[src/rtl/mem_access_ctrl_if.sv]
// Request/memory handshake bundle between the control unit and
// the load/store sequencer.
interface mem_access_ctrl_if;
   logic       req;
   logic       req_store;
   logic [1:0] req_size;
   logic       req_signed;
   logic [1:0] addr_lsb;
   logic       MFC;
   logic       MAR_Enable;
   logic       MDR_Enable;
   logic       MDR_Mux_select;
   logic       TEMP_Enable;
   logic       RAM_enable;
   logic [5:0] RAM_OpCode;
   logic       busy;
   logic       done;
   logic       trap;
   logic [2:0] trap_tt;

   modport master (
      output req, req_store, req_size, req_signed, addr_lsb, MFC,
      input  MAR_Enable, MDR_Enable, MDR_Mux_select, TEMP_Enable,
      input  RAM_enable, RAM_OpCode, busy, done, trap, trap_tt
   );

   modport slave (
      input  req, req_store, req_size, req_signed, addr_lsb, MFC,
      output MAR_Enable, MDR_Enable, MDR_Mux_select, TEMP_Enable,
      output RAM_enable, RAM_OpCode, busy, done, trap, trap_tt
   );
endinterface

[src/rtl/mem_access_ctrl.sv]
// Load/store sequencer: MAR load, store-data capture, RAM/MFC
// handshake, load capture, alignment and bus-timeout traps.
module mem_access_ctrl #(
   parameter int unsigned TIMEOUT = 15
) (
   input  logic             Clk,
   input  logic             Clr,
   mem_access_ctrl_if.slave bus
);

   typedef enum logic [2:0] {
      S_IDLE,
      S_ADDR,
      S_WDATA,
      S_ACCESS,
      S_CAPTURE,
      S_DONE,
      S_TRAP
   } state_e;

   localparam logic [7:0] CNT_LAST = 8'(TIMEOUT - 1);

   state_e     state_q, state_d;
   logic       store_q, store_d;
   logic [1:0] size_q, size_d;
   logic       sgn_q, sgn_d;
   logic [1:0] lsb_q, lsb_d;
   logic [7:0] cnt_q, cnt_d;
   logic [2:0] tt_q, tt_d;
   logic       misaligned;
   logic [5:0] opcode;

   always_ff @(posedge Clk or negedge Clr) begin
      if (!Clr) begin
         state_q <= S_IDLE;
         store_q <= 1'b0;
         size_q  <= 2'b00;
         sgn_q   <= 1'b0;
         lsb_q   <= 2'b00;
         cnt_q   <= 8'd0;
         tt_q    <= 3'b000;
      end else begin
         state_q <= state_d;
         store_q <= store_d;
         size_q  <= size_d;
         sgn_q   <= sgn_d;
         lsb_q   <= lsb_d;
         cnt_q   <= cnt_d;
         tt_q    <= tt_d;
      end
   end

   assign misaligned = ((size_q == 2'b01) && lsb_q[0]) ||
                       ((size_q == 2'b10) && (lsb_q != 2'b00));

   always_comb begin
      state_d = state_q;
      store_d = store_q;
      size_d  = size_q;
      sgn_d   = sgn_q;
      lsb_d   = lsb_q;
      cnt_d   = cnt_q;
      tt_d    = tt_q;
      unique case (state_q)
         S_IDLE: begin
            if (bus.req) begin
               store_d = bus.req_store;
               size_d  = bus.req_size;
               sgn_d   = bus.req_signed;
               lsb_d   = bus.addr_lsb;
               tt_d    = 3'b000;
               state_d = S_ADDR;
            end
         end
         S_ADDR: begin
            if (size_q == 2'b11) begin
               tt_d    = 3'b011;
               state_d = S_TRAP;
            end else if (misaligned) begin
               tt_d    = 3'b001;
               state_d = S_TRAP;
            end else if (store_q) begin
               state_d = S_WDATA;
            end else begin
               cnt_d   = 8'd0;
               state_d = S_ACCESS;
            end
         end
         S_WDATA: begin
            cnt_d   = 8'd0;
            state_d = S_ACCESS;
         end
         S_ACCESS: begin
            // MFC takes priority over an expiring wait count
            if (bus.MFC) begin
               state_d = store_q ? S_DONE : S_CAPTURE;
            end else if (cnt_q == CNT_LAST) begin
               tt_d    = 3'b010;
               state_d = S_TRAP;
            end else begin
               cnt_d = cnt_q + 8'd1;
            end
         end
         S_CAPTURE: state_d = S_DONE;
         S_DONE:    state_d = S_IDLE;
         S_TRAP:    state_d = S_IDLE;
         default:   state_d = S_IDLE;
      endcase
   end

   always_comb begin
      opcode = 6'b000000;
      if (store_q) begin
         unique case (size_q)
            2'b00:   opcode = 6'b000101;
            2'b01:   opcode = 6'b000110;
            default: opcode = 6'b000100;
         endcase
      end else begin
         unique case (size_q)
            2'b00:   opcode = {2'b00, sgn_q, 3'b001};
            2'b01:   opcode = {2'b00, sgn_q, 3'b010};
            default: opcode = 6'b000000;
         endcase
      end
   end

   always_comb begin
      bus.MAR_Enable     = 1'b0;
      bus.MDR_Enable     = 1'b0;
      bus.MDR_Mux_select = 1'b0;
      bus.TEMP_Enable    = 1'b0;
      bus.RAM_enable     = 1'b0;
      bus.RAM_OpCode     = 6'b000000;
      bus.done           = 1'b0;
      bus.trap           = 1'b0;
      bus.busy           = (state_q != S_IDLE);
      bus.trap_tt        = tt_q;
      unique case (state_q)
         S_ADDR:  bus.MAR_Enable = 1'b1;
         S_WDATA: bus.MDR_Enable = 1'b1;
         S_ACCESS: begin
            bus.RAM_enable = 1'b1;
            bus.RAM_OpCode = opcode;
         end
         S_CAPTURE: begin
            bus.RAM_enable     = 1'b1;
            bus.RAM_OpCode     = opcode;
            bus.MDR_Enable     = 1'b1;
            bus.MDR_Mux_select = 1'b1;
            bus.TEMP_Enable    = 1'b1;
         end
         S_DONE:  bus.done = 1'b1;
         S_TRAP:  bus.trap = 1'b1;
         default: ;
      endcase
   end

endmodule

[src/flat_wrapper.sv]
// flat-port wrapper written by rule: the top's interface ports become plain ports
module mem_access_ctrl_flat 
#(
   parameter int unsigned TIMEOUT = 15
)
  (Clk, Clr, bus_req, bus_req_store, bus_req_size, bus_req_signed, bus_addr_lsb, bus_MFC, bus_MAR_Enable, bus_MDR_Enable, bus_MDR_Mux_select, bus_TEMP_Enable, bus_RAM_enable, bus_RAM_OpCode, bus_busy, bus_done, bus_trap, bus_trap_tt);
  mem_access_ctrl_if bus_i ();
  input  logic Clk;
  input  logic Clr;
  input wire logic [$bits(bus_i.req)-1:0] bus_req;
  input wire logic [$bits(bus_i.req_store)-1:0] bus_req_store;
  input wire logic [$bits(bus_i.req_size)-1:0] bus_req_size;
  input wire logic [$bits(bus_i.req_signed)-1:0] bus_req_signed;
  input wire logic [$bits(bus_i.addr_lsb)-1:0] bus_addr_lsb;
  input wire logic [$bits(bus_i.MFC)-1:0] bus_MFC;
  output wire logic [$bits(bus_i.MAR_Enable)-1:0] bus_MAR_Enable;
  output wire logic [$bits(bus_i.MDR_Enable)-1:0] bus_MDR_Enable;
  output wire logic [$bits(bus_i.MDR_Mux_select)-1:0] bus_MDR_Mux_select;
  output wire logic [$bits(bus_i.TEMP_Enable)-1:0] bus_TEMP_Enable;
  output wire logic [$bits(bus_i.RAM_enable)-1:0] bus_RAM_enable;
  output wire logic [$bits(bus_i.RAM_OpCode)-1:0] bus_RAM_OpCode;
  output wire logic [$bits(bus_i.busy)-1:0] bus_busy;
  output wire logic [$bits(bus_i.done)-1:0] bus_done;
  output wire logic [$bits(bus_i.trap)-1:0] bus_trap;
  output wire logic [$bits(bus_i.trap_tt)-1:0] bus_trap_tt;
  assign bus_i.req = bus_req;
  assign bus_i.req_store = bus_req_store;
  assign bus_i.req_size = bus_req_size;
  assign bus_i.req_signed = bus_req_signed;
  assign bus_i.addr_lsb = bus_addr_lsb;
  assign bus_i.MFC = bus_MFC;
  assign bus_MAR_Enable = bus_i.MAR_Enable;
  assign bus_MDR_Enable = bus_i.MDR_Enable;
  assign bus_MDR_Mux_select = bus_i.MDR_Mux_select;
  assign bus_TEMP_Enable = bus_i.TEMP_Enable;
  assign bus_RAM_enable = bus_i.RAM_enable;
  assign bus_RAM_OpCode = bus_i.RAM_OpCode;
  assign bus_busy = bus_i.busy;
  assign bus_done = bus_i.done;
  assign bus_trap = bus_i.trap;
  assign bus_trap_tt = bus_i.trap_tt;
  mem_access_ctrl #(.TIMEOUT(TIMEOUT)) u_core (.Clk(Clk), .Clr(Clr), .bus(bus_i));
endmodule
[config.mk]
export PLATFORM = ihp-sg13g2
export DESIGN_NAME = mem_access_ctrl_flat
export DESIGN_NICKNAME = d
export VERILOG_FILES = /design/src/rtl/mem_access_ctrl_if.sv /design/src/rtl/mem_access_ctrl.sv /design/src/flat_wrapper.sv
export SDC_FILE = /design/constraint.sdc
export NUM_CORES = 1
export LEC_CHECK = 0
export BUFFER_PORTS_ARGS = -buffer_cell sg13g2_buf_2
export CORE_MARGIN = 20
export CORE_UTILIZATION = 30
export DETAILED_ROUTE_END_ITERATION = 10
export SLEW_MARGIN = 30
export SYNTH_ARGS = -nofsm -noshare
export SYNTH_HDL_FRONTEND = slang
export SYNTH_SLANG_ARGS = --single-unit
[constraint.sdc]
create_clock -name Clk -period 1.2 [get_ports Clk]
set_clock_uncertainty 0.05 [all_clocks]
set_input_delay 0.12 -clock Clk [delete_from_list [all_inputs] [get_ports Clk]]
set_output_delay 0.12 -clock Clk [all_outputs]
set_load 0.02 [all_outputs]
==> After elaboration in Yosys (flattened, before gate mapping) <==
Cells that the tools add are included.
{ "totals": {"regBits": 20, "latch_bits": 0, "ramBits": 0, "mem_bits_ro": 0, "inputBits": 10, "word_cells": 72, "mem_count": 0} }
{ "classes": {"n_addsub": 1, "multipliers": 0, "n_div": 0, "order_cmp": 0, "eq_ne": 19, "n_shift": 0, "mux": 30, "bitwise_logic": 0, "n_reduce_logical": 15} }
{ "ops": {"columns": ["operator", "count"], "rows": [
  ["two-way mux 8 bit", 5],
  ["two-way mux 3 bit", 10],
  ["one-hot mux 8 bit (3 select lines)", 1],
  ["one-hot mux 3 bit (5 select lines)", 1],
  ["two-way mux 6 bit", 2],
  ["inequality test 2 bit, second input constant", 6],
  ["== test 3 bit, second input constant", 3],
  ["one-hot mux 3 bit (3 select lines)", 1],
  ["nonzero test 3 bit", 3],
  ["adder 8 x 1 -> 8 bit, second input constant", 1],
  ["== test 8 x 4 -> 1 bit, second input constant", 1],
  ["two-way mux 1 bit", 8],
  ["one-hot mux 4 bit (2 select lines)", 1],
  ["== test 3 x 2 -> 1 bit, second input constant", 2],
  ["AND reduction 6 bit", 1],
  ["AND reduction 5 bit", 1],
  ["== test 2 bit, second input constant", 2],
  ["one-hot mux 2 bit (2 select lines)", 1],
  ["AND reduction 2 bit", 2],
  ["OR reduction 2 bit", 2],
  ["== test 3 x 1 -> 1 bit, second input constant", 1],
  ["logical NOT 3 bit", 1],
  ["inequality test 3 x 1 -> 1 bit, second input constant", 1],
  ["inequality test 3 x 2 -> 1 bit, second input constant", 1],
  ["other kinds (6)", 7]
]} }

==> Longest topological paths before layout <==
Gate-level depths: netlist (run 1).
{ "logic_depth": {"depth_word": 6, "ltp_mapped": 6, "mapped_depth_nobuf": 4} }

==> Worst setup path before layout (run 1) <==
OpenSTA, ideal clock, no wires.
{ "synth_path": {"path_type": "flip-flop to output port", "from": "register u_core.state_q[1]", "to": "output port bus_RAM_OpCode[3]", "arrival_ns": 0.953, "required_ns": 1.030, "slack_ns": 0.077, "path_stages_with_launch": 5, "path_buffers": 0, "cell_sequence": "dfrbpq_1 or2_1 o21ai_1 nand2b_1 nor3_1"} }
{ "synth_via": {"elab_chain_cells": 3, "elab_cells_between_ends": 4, "classes_between": "eq/ne: 2; mux: 1; reduce/logical: 1"} }
{ "synth_lines": {"columns": ["element", "line_no", "rtl"], "rows": [
  ["from (decl)", "mem_access_ctrl.sv:23", "state_e state_q, state_d;"],
  ["from (signal assigned)", "mem_access_ctrl.sv:43", "state_q <= state_d;"],
  ["== test 3 bit / == test 3 x 2 -> 1 bit (equally long branches)", "mem_access_ctrl.sv:139", "unique case (state_q)"],
  ["OR reduction 2 bit (no source line) *", null, null],
  ["two-way mux 6 bit *", "mem_access_ctrl.sv:139", null],
  ["to (decl)", "flat_wrapper.sv:21", "output wire logic [$bits(bus_i.RAM_OpCode)-1:0] bus_RAM_OpCode;"]
]} }
Mark *: on every way between the ends. The rest lies on a longest branch, timed or not.

==> Worst setup path in the final report (run 1) <==
Ends and elaborated chain as after synthesis.

==> results of run 1 <==
[stage by stage]
| stage | power (W) | worst slack [ps] | std cells |
|---|---|---|---|
| finish | 0.00274 | 53.3 | 184 |
| global route | 0.00292 | -36.3 | 184 |
| CTS | 0.00266 | 24.8 | 175 |
| detailed placement | 0.00234 | 109 | 166 |
| global placement | 0.00234 | 116 | 166 |
| floorplan | 0.00205 | 76.6 | 141 |
[synth_stat cells]
library cell,instances
nand4_1,3
nor2_2,2
buf_2,1
buf_1,6
mux2_1,9
a22oi_1,5
a221oi_1,4
nand2b_1,3
nor2b_1,5
and3_1,1
a21o_1,3
and2_1,6
buf_4,2
or2_1,1
a21oi_1,6
inv_1,13
buf_8,1
nand3b_1,3
nand2_1,3
and4_1,1
nor2_1,14
tielo,1
nand3_1,6
inv_2,1
nor3_1,5
dfrbpq_1,19
or4_1,1
xnor2_1,1
o21ai_1,13
[kinds of logic after synthesis]
| kind of cell | synth area share (%) |
|---|---|
| buffers and inverters | 8.66 |
| flip-flops | 44.0 |
| multiplexers | 7.72 |
| AO/OA/AOI/OAI | 15.3 |
| AND/OR/NAND/NOR | 23.3 |
| other | 0.343 |
| XOR/XNOR | 0.686 |
[worst max path at each step]
stage | to | from
3_3_place_gp | u_core.cnt_q[1]$_DFFE_PN0P_ | u_core.state_q[0]$_DFFE_PN0P_
4_1_cts | bus_RAM_OpCode[3] | u_core.state_q[1]$_DFFE_PN0P_
3_5_place_dp | u_core.cnt_q[5]$_DFFE_PN0P_ | u_core.state_q[0]$_DFFE_PN0P_
2_1_floorplan | bus_RAM_OpCode[3] | u_core.state_q[1]$_DFFE_PN0P_
5_1_grt | bus_RAM_OpCode[0] | u_core.state_q[1]$_DFFE_PN0P_
6_report | bus_RAM_OpCode[3] | u_core.state_q[1]$_DFFE_PN0P_
[routing by layer]
metal / vias up / global-route usage (%) / wire length, um
Metal5: - / 0 / 0
Metal4: 0 / 0 / 63
Metal3: 17 / 7.01 / 2100
Metal2: 479 / 8.62 / 2000
Metal1: 577 / - / -
[layout make-up]
cell class	instances	area share, %
Timing Repair Buffer	47	15.4
Clock inverter	1	0.218
Sequential cell	19	37.4
Inverter	14	3.12
Clock buffer	5	2.90
Tie cell	3	0.871
Multi-Input combinational cell	95	40.1
[where the power goes]
group	internal [W]	switching, W
combinational	0.000512	0.000659
sequential	0.00115	0.000118
clock	0.000155	0.000143
[worst max-delay path: stages, from the launching register on]
cell      delay, ps
dfrbpq_2        200
or2_1           120
o21ai_1         130
nand2b_1        140
nor3_2           80
buf_2           120
[flip-flops by register name, indices dropped and copies added, names as in the netlist]
name and count:
u_core.cnt_q 8, u_core.state_q 3, u_core.bus.trap_tt 2, u_core.lsb_q 2
u_core.size_q 2, u_core.sgn_q 1, u_core.store_q 1
[timing repair]
item | CTS | global route
resized for setup | 0 | 4
pin swaps | 2 | 4
setup endpoints to repair | 3 | 10
setup buffers | 3 | 9
==> results.py, run 1 <==
metrics = {
    "outcome": {
        "status": "complete, no violations",
    },
    "sta": {
        "drv_fanout": 0,
        "hold_violations": 0,
        "rsz0062_at_grt": "true",
        "slew_viol_final": 0,
        "setup_viol": 0,
        "whs_ps": 68.4,
        "max-slew-margin-rel_pct": 85.9,
        "fmax_mhz": 872,
        "post-route-min-period_ps": 1150,
        "fin_setup_tns_ps": 0,
        "worst_pin_slew_ps": 354,
        "period_share_pct": 95.6,
    },
    "logic_synthesis": {
        "yosysWarnings": 1,
        "netlist_area_sq_mm": 0.00212,
        "synth.top_cell.area_share_pct": 44.0,
        "yosysSeqAreaShare_pct": 44.0,
        "yosysTopAreaCell": "dfrbpq_1",
        "yosys.cell_types.count": 29,
        "avgSynthCellArea_sq_um": 15.2,
        "synthTopCellsByArea": "dfrbpq_1 (44%), mux2_1 (7.7%), o21ai_1 (5.6%)",
        "syn_inst": 139,
        "synth-seq-cells": 19,
    },
    "placed_design": {
        "gp_congestion": 0.542,
        "io_buffers": 23,
        "placed_area_sq_mm": 0.00232,
        "hpwl_mm": 3.24,
    },
    "global_route": {
        "grt_pass1_vias": 1089,
        "antenna_found_initial": 0,
        "grt_first_pass_wirelength_mm": 6.61,
        "grt_max_degree": 9,
        "grt_overflow": 0,
        "grtUsageTotal_pct": 3.87,
    },
    "power": {
        "peakVddDrop_mv": 9.79,
        "powerDensity_mw_per_mm2": 1100,
        "total_leakage_power_nw": 267,
    },
    "critical_path": {
        "r2r_slack_ps": 90,
        "reg2reg_from": "u_core.state_q[0]$_DFFE_PN0P_",
        "crit_required_ps": 1030,
        "end_kind": "output pin",
        "startpoint_type": "register",
        "worst-path-max-fanout": 6,
        "arrival_ps": 980,
        "r2r_end": "u_core.cnt_q[7]$_DFFE_PN0P_",
        "reg2reg_depth": 6,
        "critPathKind": "reg -> out",
    },
    "die": {
        "rows": 21,
        "start_util_pct": 31.9,
        "core_sq_mm": 0.00663,
        "fp.dieW_um": 124,
        "ioPinCount": 27,
        "taps": 0,
        "die_area_sq_mm": 0.0154,
        "die_h_um": 124,
    },
    "routing": {
        "wl_per_cell_um": 22.7,
        "via_count": 1073,
        "via_per_inst": 5.83,
        "first_iter_violations": 74,
        "ant_nets": 0,
        "detail_route.wirelength_mm": 4.17,
        "route.detailed.drc": 0,
        "drtPass1Iterations": 4,
    },
    "clock_tree": {
        "cts_buffer_depth": 2,
        "cts_buffers": 5,
        "postCtsHoldBufs": 0,
        "clk_latency_ps": 190,
        "clock_sinks": 19,
        "clk_pin_slew_ps": 40,
        "htree_num_levels": 2,
        "cts-root-buf": "buf_4",
        "tritoncts": "built",
    },
    "finish": {
        "fillCellCount": 440,
        "multi_input_area_sq_mm": 0.00100,
        "antenna_cells": 0,
        "fin_area_sq_mm": 0.00250,
        "nNetsFinal": 195,
        "utilization_pct": 37.7,
        "final_cell_mix": "buf_2 (24), buf_1 (23), dfrbpq_1 (16)",
        "seq_area_sq_um": 936,
        "layout_commonest_cell": "buf_2",
        "drive_gt1_share_pct": 19.6,
        "area_growth_pct": 18.2,
    },
    "hold_path": {
        "hold_start": "bus_req_store",
        "whs_endpoint": "u_core.store_q$_DFFE_PN0P_",
        "holdPathStages": 2,
        "min_path_type": "in -> reg",
    },
    "run": {
        "max-cap-violations": 0,
    },
}
Note: power is estimated with default switching activity, not from simulation.
==> run 2: changes to the inputs <==
Settings changed: ABC_AREA set to 1, CAP_MARGIN set to 20.
==> results.py, run 2 <==
metrics = {
    "sta": {
        "slew_viol_final": 0,
        "period_share_pct": 94.8,
        "rsz0062_at_grt": "true",
        "fmax_mhz": 879,
        "max-slew-margin-rel_pct": 90.9,
        "whs_ps": 51.9,
        "worst_pin_slew_ps": 228,
        "hold_violations": 0,
        "setup_viol": 0,
        "drv_fanout": 0,
        "post-route-min-period_ps": 1140,
    },
    "clock_tree": {
        "clock_sinks": 19,
        "cts-root-buf": "buf_4",
        "htree_num_levels": 2,
        "postCtsHoldBufs": 0,
        "cts_buffers": 5,
        "cts_buffer_depth": 2,
        "clk_pin_slew_ps": 40,
        "clk_latency_ps": 190,
        "tritoncts": "built",
    },
    "die": {
        "start_util_pct": 31.6,
        "fp.dieW_um": 123,
        "ioPinCount": 27,
        "core_sq_mm": 0.00655,
        "rows": 21,
        "taps": 0,
        "die_area_sq_mm": 0.0151,
        "die_h_um": 123,
    },
    "routing": {
        "detail_route.wirelength_mm": 3.99,
        "wl_per_cell_um": 19.4,
        "route.detailed.drc": 0,
        "drtPass1Iterations": 4,
        "via_count": 1065,
        "via_per_inst": 5.20,
        "first_iter_violations": 58,
        "ant_nets": 0,
    },
    "power": {
        "powerDensity_mw_per_mm2": 1080,
        "clock_power_share_pct": 10.7,
        "p_int_w": 0.00187,
        "sw_frac_of_total_pct": 34.0,
        "total_leakage_power_nw": 256,
        "peakVddDrop_mv": 10.4,
        "seqPwrFrac_pct": 43.8,
        "total_power_w": 0.00283,
        "comb_power_share_pct": 45.5,
        "p_sw_w": 0.000962,
    },
    "logic_synthesis": {
        "syn_inst": 153,
        "synth_commonest_cells": "nand2_1 (37), dfrbpq_1 (19), inv_1 (19)",
        "avgSynthCellArea_sq_um": 13.5,
        "yosysWarnings": 1,
        "yosysSeqAreaShare_pct": 45.0,
        "synth.top_cell.area_share_pct": 45.0,
        "synth-seq-cells": 19,
        "netlist_area_sq_mm": 0.00207,
        "yosys.cell_types.count": 23,
        "synthTopCellsByArea": "dfrbpq_1 (45%), nand2_1 (13%), a21oi_1 (5.7%)",
        "synth-main-ff-cell": "dfrbpq_1",
        "yosysMostFrequentCell": "nand2_1",
        "yosysTopAreaCell": "dfrbpq_1",
    },
    "critical_path": {
        "worst-path-max-fanout": 6,
        "startpoint": "u_core.state_q[1]$_DFFE_PN0P_",
        "arrival_ps": 1170,
        "critPathKind": "reg -> reg",
        "startpoint_type": "register",
        "crit_required_ps": 1230,
        "reg2reg_from": "u_core.state_q[1]$_DFFE_PN0P_",
        "end_kind": "register",
    },
    "finish": {
        "reg.largest.list": "u_core.cnt_q x8, u_core.state_q x3",
        "fin_area_sq_mm": 0.00262,
        "nNetsFinal": 216,
        "antenna_cells": 0,
        "regMostFlops": "u_core.cnt_q",
        "final_cell_mix": "nand2_1 (33), buf_2 (24), buf_1 (21)",
        "area_growth_pct": 26.8,
        "largest_register_ffs": 8,
        "layout_commonest_cell": "nand2_1",
        "drive_gt1_share_pct": 26.8,
        "utilization_pct": 40.0,
    },
    "placed_design": {
        "hpwl_mm": 3.10,
        "gp_congestion": 0.512,
        "io_buffers": 23,
        "placed_area_sq_mm": 0.00238,
    },
    "global_route": {
        "grt_max_degree": 9,
        "grtUsageTotal_pct": 3.60,
        "grt_first_pass_wirelength_mm": 6.05,
        "grt_pass1_vias": 1060,
        "antenna_found_initial": 0,
        "grt_overflow": 0,
    },
    "hold_path": {
        "hold_start": "bus_req_size[0]",
        "min_path_type": "in -> reg",
    },
    "outcome": {
        "status": "complete, no violations",
    },
    "run": {
        "max-cap-violations": 0,
    },
}
[run 2: routing by layer]
layer / routed length [um] / GRT usage, %
Metal5: 0 / 0
Metal4: 12 / 0
Metal2: 2090 / 8.67
Metal3: 1880 / 6.05
[run 2: area by class of cell]
type | count | area [sq um]
fillers | 436 | 3930
repair buffers | 49 | 455
tie cells | 3 | 21.8
multi-input cells | 106 | 963
flip-flops and latches | 19 | 936
clock inverters | 1 | 5.44
inverters | 22 | 169
clock buffers | 5 | 72.6
[run 2: what timing repair did]
item                                    in CTS  in global routing
endpoints found under the setup margin       5                 12
setup buffers                                1                 14
pin swaps                                    2                  5
gates resized for setup                      6                  8
[run 2: path summary, 6_finish.rpt]
path,end,slack (ps),depth (start not counted)
max reg2reg,u_core.cnt_q[4]$_DFFE_PN0P_,60,10
max in group asynchronous,u_core.sgn_q$_DFFE_PN0P_,700,2
max,u_core.cnt_q[4]$_DFFE_PN0P_,60,10
min in group asynchronous,u_core.cnt_q[4]$_DFFE_PN0P_,100,1
min,u_core.size_q[0]$_DFFE_PN0P_,50,3
min reg2reg,u_core.bus.trap_tt[0]$_DFFE_PN0P_,240,2
[run 2: critical path, stage by stage (launching register included)]
cell and delay, ps:
dfrbpq_2 210, buf_8 90, inv_16 30, nor2_2 110
nand2b_2 80, nand2_2 50, nand2_2 50, nor2_2 130
buf_2 120, nand3_1 70, nand2_1 40
[run 2: cell families (layout without fill, tap and decap cells)]
logic type	after synthesis	after routing	share of synthesized area (%)
xor+xnor	1	1	0.702
other cells	1	3	0.351
buf+inv	27	77	9.82
compound gates	21	21	9.39
mux	3	3	2.63
simple gates	81	81	32.1
flops	19	19	45.0
[run 2: per-stage QoR]
step	cells	setup WS, ps	TNS (ps)
global placement	185	49.3	0
global route	205	-9.48	-18.8
floorplan	155	20.8	0
CTS	192	2.56	0
finish	205	62.5	0
detailed placement	185	22.7	0
[run 2: power by group through the flow]
stage | registers [W] | logic [W] | clock network, W
finish | 0.00124 | 0.00129 | 0.000303
global route | 0.00125 | 0.00140 | 0.000327
CTS | 0.00124 | 0.00115 | 0.000310
detailed placement | 0.00124 | 0.00112 | 0
global placement | 0.00124 | 0.00111 | 0
floorplan | 0.00126 | 0.000659 | 0
==> run 3: changes to the inputs <==
--- a/config.mk
+++ b/config.mk
@@ -13,2 +13,3 @@
 export DETAILED_ROUTE_END_ITERATION = 10
+export SETUP_SLACK_MARGIN = 0.3
 export SLEW_MARGIN = 30
==> constraint.sdc (replaced) <==
create_clock -name Clk -period 1.2 [get_ports Clk]
set_clock_uncertainty 0.05 [all_clocks]
set_input_delay 0 -clock Clk [delete_from_list [all_inputs] [get_ports Clk]]
set_output_delay 0 -clock Clk [all_outputs]
set_load 0.02 [all_outputs]
==> results.py, run 3 (synthesis results as in run 2) <==
metrics = {
    "placed_design": {
        "hpwl_mm": 3.15,
        "placed_area_sq_mm": 0.00238,
        "gp_congestion": 0.516,
        "io_buffers": 23,
        "preCtsSetupSlack_ps": 3.37,
    },
    "sta": {
        "whs_ps": 19.9,
        "hold_violations": 0,
        "worst_pin_slew_ps": 241,
        "fmax_mhz": 887,
        "drv_fanout": 0,
        "fin_ws_ps": 72.4,
        "rsz0062_at_grt": "true",
        "fin_setup_tns_ps": 0,
        "max-slew-margin-rel_pct": 90.4,
        "setup_viol": 0,
        "period_share_pct": 94.0,
        "slew_viol_final": 0,
        "post-route-min-period_ps": 1130,
    },
    "critical_path": {
        "path_common_cell": "nor2_2",
        "path_buf_inv": 5,
        "worst-path-max-fanout": 5,
        "reg2reg_depth": 9,
        "critPathKind": "reg -> out",
        "cp.depth": 8,
        "crit_family": "buffers and inverters",
        "crit_required_ps": 1150,
        "reg2reg_from": "u_core.state_q[2]$_DFFE_PN0P_",
        "r2r_slack_ps": 80,
        "startpoint": "u_core.state_q[1]$_DFFE_PN0P_",
        "arrival_ps": 1080,
        "slowest_stage": "dfrbpq_2",
        "slowest_delay_ps": 280,
        "r2r_end": "u_core.cnt_q[5]$_DFFE_PN0P_",
        "end_kind": "output pin",
        "startpoint_type": "register",
        "path_cells": "inv_16 > nor2_2 > buf_2 > buf_8 > nor2_2 > buf_2 > nor2_2 > buf_8",
        "crit_end": "bus_RAM_OpCode[2]",
    },
    "routing": {
        "first_iter_violations": 42,
        "via_count": 1188,
        "wl_per_cell_um": 19.2,
        "wl_metal3_mm": 2.03,
        "detail_route.wirelength_mm": 4.48,
        "top_layer": "Metal4",
        "wl_metal2_mm": 2.39,
        "drtPass1Iterations": 4,
        "dr_wl_metal4_um": 65,
        "via_per_inst": 5.08,
        "ant_nets": 0,
        "route.detailed.drc": 0,
    },
    "finish": {
        "utilization_pct": 46.7,
        "area_growth_pct": 48.0,
        "largest_register_ffs": 8,
        "final_cell_mix": "buf_1 (33), buf_2 (30), nand2_1 (23)",
        "antenna_cells": 0,
        "layout_commonest_cell": "buf_1",
        "fin_area_sq_mm": 0.00306,
        "regMostFlops": "u_core.cnt_q",
        "reg.largest.list": "u_core.cnt_q x8, u_core.state_q x3",
        "drive_gt1_share_pct": 36.3,
        "nNetsFinal": 243,
    },
    "die": {
        "die_h_um": 123,
        "core_sq_mm": 0.00655,
        "die_area_sq_mm": 0.0151,
        "start_util_pct": 31.6,
        "ioPinCount": 27,
        "taps": 0,
        "fp.dieW_um": 123,
        "rows": 21,
    },
    "global_route": {
        "grt_max_degree": 9,
        "antenna_found_initial": 0,
        "grt_overflow": 0,
        "grt_first_pass_wirelength_mm": 7.00,
        "grt_pass1_vias": 1203,
        "grtUsageTotal_pct": 4.13,
    },
    "clock_tree": {
        "htree_num_levels": 2,
        "clk_pin_slew_ps": 40,
        "cts-root-buf": "buf_4",
        "tritoncts": "built",
        "clk_latency_ps": 190,
        "cts_buffers": 5,
        "clock_sinks": 19,
        "cts_buffer_depth": 2,
    },
    "power": {
        "peakVddDrop_mv": 5.68,
        "total_leakage_power_nw": 241,
        "powerDensity_mw_per_mm2": 1070,
    },
    "run": {
        "max-cap-violations": 0,
    },
    "outcome": {
        "status": "complete, no violations",
    },
    "hold_path": {
        "min_path_type": "in -> reg",
    },
}
==> run 3: power by group <==
part	switching (W)	internal, W
clock network	0.000156	0.000174
logic	0.000854	0.000829
registers	0.000128	0.00114
total	0.00114	0.00214
==> run 3: metrics by stage <==
| stage | total power, W | std cells |
|---|---|---|
| after floorplan | 0.00196 | 155 |
| after global routing | 0.00346 | 234 |
| after CTS | 0.00307 | 226 |
| after detailed placement | 0.00233 | 186 |
| final | 0.00328 | 234 |
| after global placement | 0.00232 | 186 |
==> run 3: layer usage <==
metal / track usage (%) / vias to the layer above
Metal5: 0 / -
Metal4: 0 / 0
Metal3: 6.76 / 16
Metal2: 10.2 / 515
Metal1: - / 657
==> run 3: final cells by class <==
type / instances / area [sq um]
clock inverter: 1 / 5.44
multi-input combinational: 106 / 1040
fill: 392 / 3490
tie: 3 / 21.8
inverter: 22 / 183
sequential: 19 / 936
timing repair buffer: 76 / 791
clock buffer: 7 / 87.1
==> run 3: worst reg2reg max path, stage delays in order, from the launching register on <==
cell	delay [ps]
dfrbpq_2	230
buf_2	110
nor3_2	100
nor2_1	70
nand2_2	40
nand2_2	50
nor2_2	120
buf_2	120
nand3_1	90
nand2_1	40
==> run 3: timing repair <==
item / CTS / global route
pin swaps: 8 / 7
hold buffers: 7 / 0
endpoints found under the hold margin: 9 / 0
gates cloned: 0 / 0
setup buffers: 25 / 8
resized for setup: 24 / 19
setup endpoints to repair: 26 / 28
==> run 3: how the worst min path moves through the flow <==
stage,startpoint,endpoint,slack (ps),depth (start not counted)
6_report,bus_MFC,u_core.state_q[1]$_DFFE_PN0P_,20,3
3_5_place_dp,bus_req_size[0],u_core.size_q[0]$_DFFE_PN0P_,130,3
3_3_place_gp,bus_req_size[0],u_core.size_q[0]$_DFFE_PN0P_,130,3
4_1_cts,bus_MFC,u_core.state_q[1]$_DFFE_PN0P_,10,3
5_1_grt,bus_MFC,u_core.state_q[1]$_DFFE_PN0P_,10,3
2_1_floorplan,Clr,u_core.bus.trap_tt[0]$_DFFE_PN0P_,50,0
